<file path="src/rtl/sync_mem_clr.sv">
// sync_mem_clr: single-port synchronous RAM with registered read data and a clear sequencer
// that zeroes every location after reset and on request.
module sync_mem_clr #(
    parameter int DATA_W = 8,
    parameter int ADDR_W = 8
) (
    input  logic              clk,
    input  logic              rst_n,
    input  logic              rd,
    input  logic              wr,
    input  logic              clr,
    input  logic [ADDR_W-1:0] addr,
    input  logic [DATA_W-1:0] din,
    output logic [DATA_W-1:0] dout,
    output logic              dout_valid,
    output logic              busy
);
    typedef enum logic {CLEAR, IDLE} state_t;
    state_t state_q, state_d;
    logic [ADDR_W-1:0] clr_cnt_q, clr_cnt_d;
    logic [DATA_W-1:0] dout_q, dout_d;
    logic dout_valid_q, dout_valid_d;
    logic [DATA_W-1:0] mem [2**ADDR_W];
    logic mem_we;
    logic [ADDR_W-1:0] mem_addr;
    logic [DATA_W-1:0] mem_wdata;
    always_comb begin
        state_d = state_q;
        clr_cnt_d = clr_cnt_q;
        dout_d = dout_q;
        dout_valid_d = 1'b0;
        mem_we = 1'b0;
        mem_addr = addr;
        mem_wdata = din;
        if (state_q == CLEAR) begin
            mem_we = 1'b1;
            mem_addr = clr_cnt_q;
            mem_wdata = '0;
            clr_cnt_d = clr_cnt_q + ADDR_W'(1);
            if (&clr_cnt_q) state_d = IDLE;
        end else if (clr) begin
            state_d = CLEAR;
            clr_cnt_d = '0;
        end else begin
            mem_we = wr;
            if (rd) begin
                // write-first: a same-edge write is what the read returns
                dout_d = wr ? din : mem[addr];
                dout_valid_d = 1'b1;
            end
        end
    end
    always_ff @(posedge clk or negedge rst_n) begin
        if (!rst_n) begin
            state_q <= CLEAR;
            clr_cnt_q <= '0;
            dout_q <= '0;
            dout_valid_q <= 1'b0;
        end else begin
            state_q <= state_d;
            clr_cnt_q <= clr_cnt_d;
            dout_q <= dout_d;
            dout_valid_q <= dout_valid_d;
        end
    end
    // the array itself has no reset; the sequencer defines its contents
    always_ff @(posedge clk) begin
        if (mem_we) mem[mem_addr] <= mem_wdata;
    end
    assign dout = dout_q;
    assign dout_valid = dout_valid_q;
    assign busy = (state_q == CLEAR);
endmodule
</file>
<file path="config.mk">
export PLATFORM = asap7
export DESIGN_NAME = sync_mem_clr
export DESIGN_NICKNAME = d
export VERILOG_FILES = /design/src/rtl/sync_mem_clr.sv
export SDC_FILE = /design/constraint.sdc
export NUM_CORES = 2
export LEC_CHECK = 0
export BUFFER_PORTS_ARGS = -buffer_cell BUFx2_ASAP7_75t_R
export CAP_MARGIN = 5
export CORE_MARGIN = 1.5
export CORE_UTILIZATION = 57
export CORNER = TC
export DETAILED_ROUTE_END_ITERATION = 8
export PLACE_DENSITY = 0.78
export SYNTH_ARGS = -nofsm -noshare
export SYNTH_HDL_FRONTEND = slang
export SYNTH_SLANG_ARGS = --single-unit
export TNS_END_PERCENT = 1
</file>
<file path="constraint.sdc">
# times in ps, capacitances in fF
create_clock -name clk -period 370 [get_ports clk]
set_input_delay 18.5 -clock clk [delete_from_list [all_inputs] [get_ports clk]]
set_output_delay 18.5 -clock clk [all_outputs]
set_load 10 [all_outputs]
</file>
==> run_summary.xml <==
<?xml version="1.0" encoding="UTF-8"?>
<metrics>
  <group name="global_route">
    <metric name="overall_fraction_of_global_route_tracks_in_use" unit="">0.144</metric>
    <metric name="grt_first_pass_wirelength" unit="um">50300</metric>
    <metric name="grt_most_used_layer" unit="">M2</metric>
    <metric name="grt.m3_usage" unit="">0.292</metric>
    <metric name="use_m4" unit="">0.0421</metric>
    <metric name="grt_pass1_vias" unit="">84200</metric>
    <metric name="globalRouteOverflowTotal" unit="">0</metric>
    <metric name="grtUsagem2" unit="">0.343</metric>
    <metric name="pin_count_of_the_biggest_net_entering_global_routing" unit="">115</metric>
  </group>
  <group name="critical_path">
    <metric name="critical-path-slowest-cell" unit="">DFFASRHQNx1_ASAP7_75t_R</metric>
    <metric name="end_kind" unit="">register</metric>
    <metric name="worstRegToRegCells" unit="">5</metric>
    <metric name="worstPathCellList" unit="">INVx3 &gt; BUFx3 &gt; AND2x2 &gt; BUFx10 &gt; AO21x1</metric>
    <metric name="timing.critical_path.fanout_max" unit="">114</metric>
    <metric name="timing_worst_setup_path_type" unit="">reg2reg</metric>
    <metric name="max_stage_delay" unit="ps">79</metric>
    <metric name="worstReg2RegEnd" unit="">mem[135][7]</metric>
    <metric name="setup.worst_path.start_class" unit="">register</metric>
    <metric name="worst-r2r-setup-slack" unit="ps">-18</metric>
    <metric name="critPathRequiredTime" unit="ps">457</metric>
    <metric name="critical_path_arrival" unit="ps">475</metric>
    <metric name="rr_startpoint" unit="">state_q</metric>
  </group>
  <group name="finish">
    <metric name="register_area" unit="um^2">604</metric>
    <metric name="leading_cell_type_in_the_layout_fill_and_taps_excluded" unit="">AO21x1_ASAP7_75t_R</metric>
    <metric name="commonest_non_fill_non_tap_cells_in_the_layout" unit="">AO21x1_ASAP7_75t_R (2364), NOR2x1_ASAP7_75t_R (2090), DFFHQNx1_ASAP7_75t_R (2048), NAND2x1_ASAP7_75t_R (694), OA211x2_ASAP7_75t_R (633)</metric>
    <metric name="final_net_count" unit="">10700</metric>
    <metric name="fin_area" unit="mm^2">0.00149</metric>
    <metric name="drive_gt1_frac" unit="">0.233</metric>
    <metric name="area_growth_syn_to_layout" unit="%">6.91</metric>
    <metric name="multi_input_comb_area" unit="um^2">701</metric>
    <metric name="n_fill_cell" unit="">11300</metric>
    <metric name="diodes" unit="">0</metric>
  </group>
  <group name="synth">
    <metric name="ys_warn_count" unit="">1</metric>
    <metric name="postSynth.topFlopCell" unit="">DFFHQNx1_ASAP7_75t_R</metric>
    <metric name="postSynthRegisterBits" unit="">2066</metric>
    <metric name="seq_area_frac_synth" unit="">0.433</metric>
    <metric name="post_synth_inst_count" unit="">10800</metric>
    <metric name="synthesis.area_per_instance" unit="um^2">0.129</metric>
    <metric name="netlist.top_cell.by_area" unit="">DFFHQNx1_ASAP7_75t_R</metric>
    <metric name="synth_async_sr_flop_share" unit="">0.00871</metric>
    <metric name="post_synth_num_cell_types" unit="">42</metric>
    <metric name="netlist_area" unit="mm^2">0.00140</metric>
    <metric name="post_synth_main_area_contributors" unit="">DFFHQNx1_ASAP7_75t_R (43%), AO21x1_ASAP7_75t_R (15%), NOR2x1_ASAP7_75t_R (13%)</metric>
    <metric name="synthDominantCellAreaShare" unit="">0.428</metric>
  </group>
  <group name="timing">
    <metric name="maxSlewHeadroom" unit="">-0.110</metric>
    <metric name="worst_slack" unit="ps">-18.1</metric>
    <metric name="hold_slack" unit="ps">21.4</metric>
    <metric name="slew_viol_final" unit="">40</metric>
    <metric name="fmax" unit="GHz">2.58</metric>
    <metric name="finalHoldViolCount" unit="">0</metric>
    <metric name="final_period_minus_worst_setup_slack" unit="ps">388</metric>
    <metric name="final.setup_skew" unit="ps">15.7</metric>
    <metric name="rsz0062_at_grt" unit="">yes</metric>
    <metric name="worst-slew-pin-transition" unit="ps">355</metric>
    <metric name="finalSetupViolCount" unit="">118</metric>
    <metric name="timing.final.crit_share" unit="">1.05</metric>
  </group>
  <group name="hold_path">
    <metric name="hold_path.startpoint" unit="">din[7]</metric>
    <metric name="holdPathEnd" unit="">dout[7]</metric>
    <metric name="worstHoldPathCells" unit="">5</metric>
    <metric name="hold_class" unit="">in2reg</metric>
  </group>
  <group name="die">
    <metric name="die-area" unit="mm^2">0.00275</metric>
    <metric name="die_y_extent" unit="um">52.5</metric>
    <metric name="initial_utilization" unit="">0.574</metric>
    <metric name="design.portCount" unit="">31</metric>
    <metric name="die_width" unit="um">52.5</metric>
    <metric name="core.rowCount" unit="">182</metric>
    <metric name="core" unit="mm^2">0.00243</metric>
  </group>
  <group name="clocking">
    <metric name="tritoncts" unit="">done</metric>
    <metric name="cts_root_buffer" unit="">BUFx16f_ASAP7_75t_R</metric>
    <metric name="clock-sinks" unit="">2066</metric>
    <metric name="cts.htree.levels" unit="">3</metric>
    <metric name="worstSkewPairLatency" unit="ps">112</metric>
    <metric name="cts-buffers-inserted" unit="">105</metric>
    <metric name="ctsLongestPathBuffers" unit="">3</metric>
    <metric name="clk_pin_slew_worst_paths" unit="ps">19</metric>
  </group>
  <group name="placement">
    <metric name="gp_congestion" unit="">0.635</metric>
    <metric name="port_buffers" unit="">30</metric>
    <metric name="dpl_cell_area" unit="mm^2">0.00142</metric>
    <metric name="place_hpwl" unit="um">23300</metric>
    <metric name="dp_slack" unit="ps">-47.9</metric>
  </group>
  <group name="pwr">
    <metric name="power_leakage" unit="nW">1390</metric>
    <metric name="power_density" unit="mW/mm^2">16100</metric>
    <metric name="vdd.ir_drop.worst" unit="mV">7.45</metric>
  </group>
  <group name="routing">
    <metric name="detailed_routing_wirelength_on_m2" unit="um">11800</metric>
    <metric name="drt_first_iter_violations" unit="">2716</metric>
    <metric name="drt_drc_violations_left" unit="">0</metric>
    <metric name="detail_route.wirelength" unit="um">34500</metric>
    <metric name="routed_wire_length_per_instance" unit="um">3.06</metric>
    <metric name="first_pass_iters" unit="">6</metric>
    <metric name="drt.antenna.violating_nets" unit="">0</metric>
    <metric name="detailroute.wirelength.m3" unit="um">16500</metric>
    <metric name="vias" unit="">97500</metric>
    <metric name="post_drt_via_cell_ratio" unit="">8.65</metric>
    <metric name="route.m4.wl" unit="um">5350</metric>
  </group>
  <group name="outcome">
    <metric name="violations" unit="">max-slew violations, negative setup slack</metric>
    <metric name="result_of_the_run" unit="">complete, but fails checks</metric>
  </group>
  <group name="run">
    <metric name="max_cap_viol_count" unit="">0</metric>
  </group>
</metrics>
## power breakdown
| group | switching (W) | internal [W] | total [W] | leakage [nW] |
|---|---|---|---|---|
| Combinational | 0.00269 | 0.00360 | 0.00629 | 842 |
| Clock | 0.00237 | 0.00361 | 0.00598 | 98.4 |
| Sequential | 0.00148 | 0.0103 | 0.0118 | 449 |
## cell type report
class | instances | share of cell area
sequential | 2066 | 0.405
tap | 456 | 0.00891
tie | 18 | 0.000528
inverter | 481 | 0.0145
multi-input combinational | 7274 | 0.470
clock inverter | 30 | 0.00199
clock buffer | 165 | 0.0397
timing repair buffer | 775 | 0.0597
## state kept, by name, indices dropped and copies added, names as in the netlist
register    count
clr_cnt_q       8
dout            8
dout_valid      1
mem          2048
state_q         1
## worst max-delay path by stage
stage                 start  slack (ps)          end
floorplan           state_q         -53  mem[102][4]
global placement    addr[0]         -41      dout[3]
detailed placement  addr[0]         -48      dout[3]
CTS                 state_q        -0.9  mem[107][4]
global route        state_q         -19  mem[138][7]
finish              state_q         -18  mem[135][7]
## routing by layer
layer	vias up	part of all wire
M1	36100	-
M2	53200	0.34
M3	7564	0.48
M4	546	0.15
M5	43	0.022
M6	11	0.0018
M7	-	0.0014
## cell families after synthesis
logic type                share of synthesized area
and+or+nand+nor                               0.241
DFF                                           0.433
buffers and inverters                        0.0680
other                                     0.0000313
AOI/OAI and AO/OA                             0.257
xor gates and xnor gates                   0.000690
## timing repair
item,in CTS,in global routing
resized for setup,15,67
pin swaps,1,15
setup endpoints to repair,1300,946
setup buffers,3,2
hold endpoints to repair,209,1
hold buffers,35,1
## critical path, delay by kind of cell (launching register included)
kind	cells	cell delay [ps]
flip-flops	1	79
AO/OA/AOI/OAI	1	49
AND/OR/NAND/NOR	1	33
buffers and inverters	3	92
## through the flow
step | total power [W] | std cells | setup TNS, ps | util
2_1_floorplan | 0.0172 | 10800 | -88936 | -
3_3_place_gp | 0.0180 | 11000 | -9574 | 0.585
3_5_place_dp | 0.0181 | 11000 | -17608 | 0.585
4_1_cts | 0.0239 | 11300 | -2.02 | 0.612
5_1_grt | 0.0245 | 11300 | -1298 | 0.614
6_report | 0.0241 | 11300 | -763 | 0.614
## cells in the mapped netlist, types with 5 or more instances
cell,instances
AND3x1_ASAP7_75t_R,37
NOR2x2_ASAP7_75t_R,38
OA221x2_ASAP7_75t_R,10
DFFASRHQNx1_ASAP7_75t_R,18
AO21x1_ASAP7_75t_R,2367
BUFx4f_ASAP7_75t_R,14
OR4x1_ASAP7_75t_R,120
AOI21x1_ASAP7_75t_R,20
OAI21x1_ASAP7_75t_R,105
DFFHQNx1_ASAP7_75t_R,2048
NAND2x1_ASAP7_75t_R,704
OR3x1_ASAP7_75t_R,39
AND2x4_ASAP7_75t_R,80
OA22x2_ASAP7_75t_R,12
BUFx6f_ASAP7_75t_R,10
NOR2x1_ASAP7_75t_R,2092
AOI211x1_ASAP7_75t_R,181
AO32x1_ASAP7_75t_R,34
AND2x2_ASAP7_75t_R,341
OR2x2_ASAP7_75t_R,274
OA21x2_ASAP7_75t_R,5
INVx1_ASAP7_75t_R,475
OA222x2_ASAP7_75t_R,7
AND4x1_ASAP7_75t_R,13
AO221x1_ASAP7_75t_R,29
OA33x2_ASAP7_75t_R,58
OA211x2_ASAP7_75t_R,633
BUFx3_ASAP7_75t_R,147
BUFx2_ASAP7_75t_R,788
AO33x2_ASAP7_75t_R,56
(Power assumes the default switching activity.)
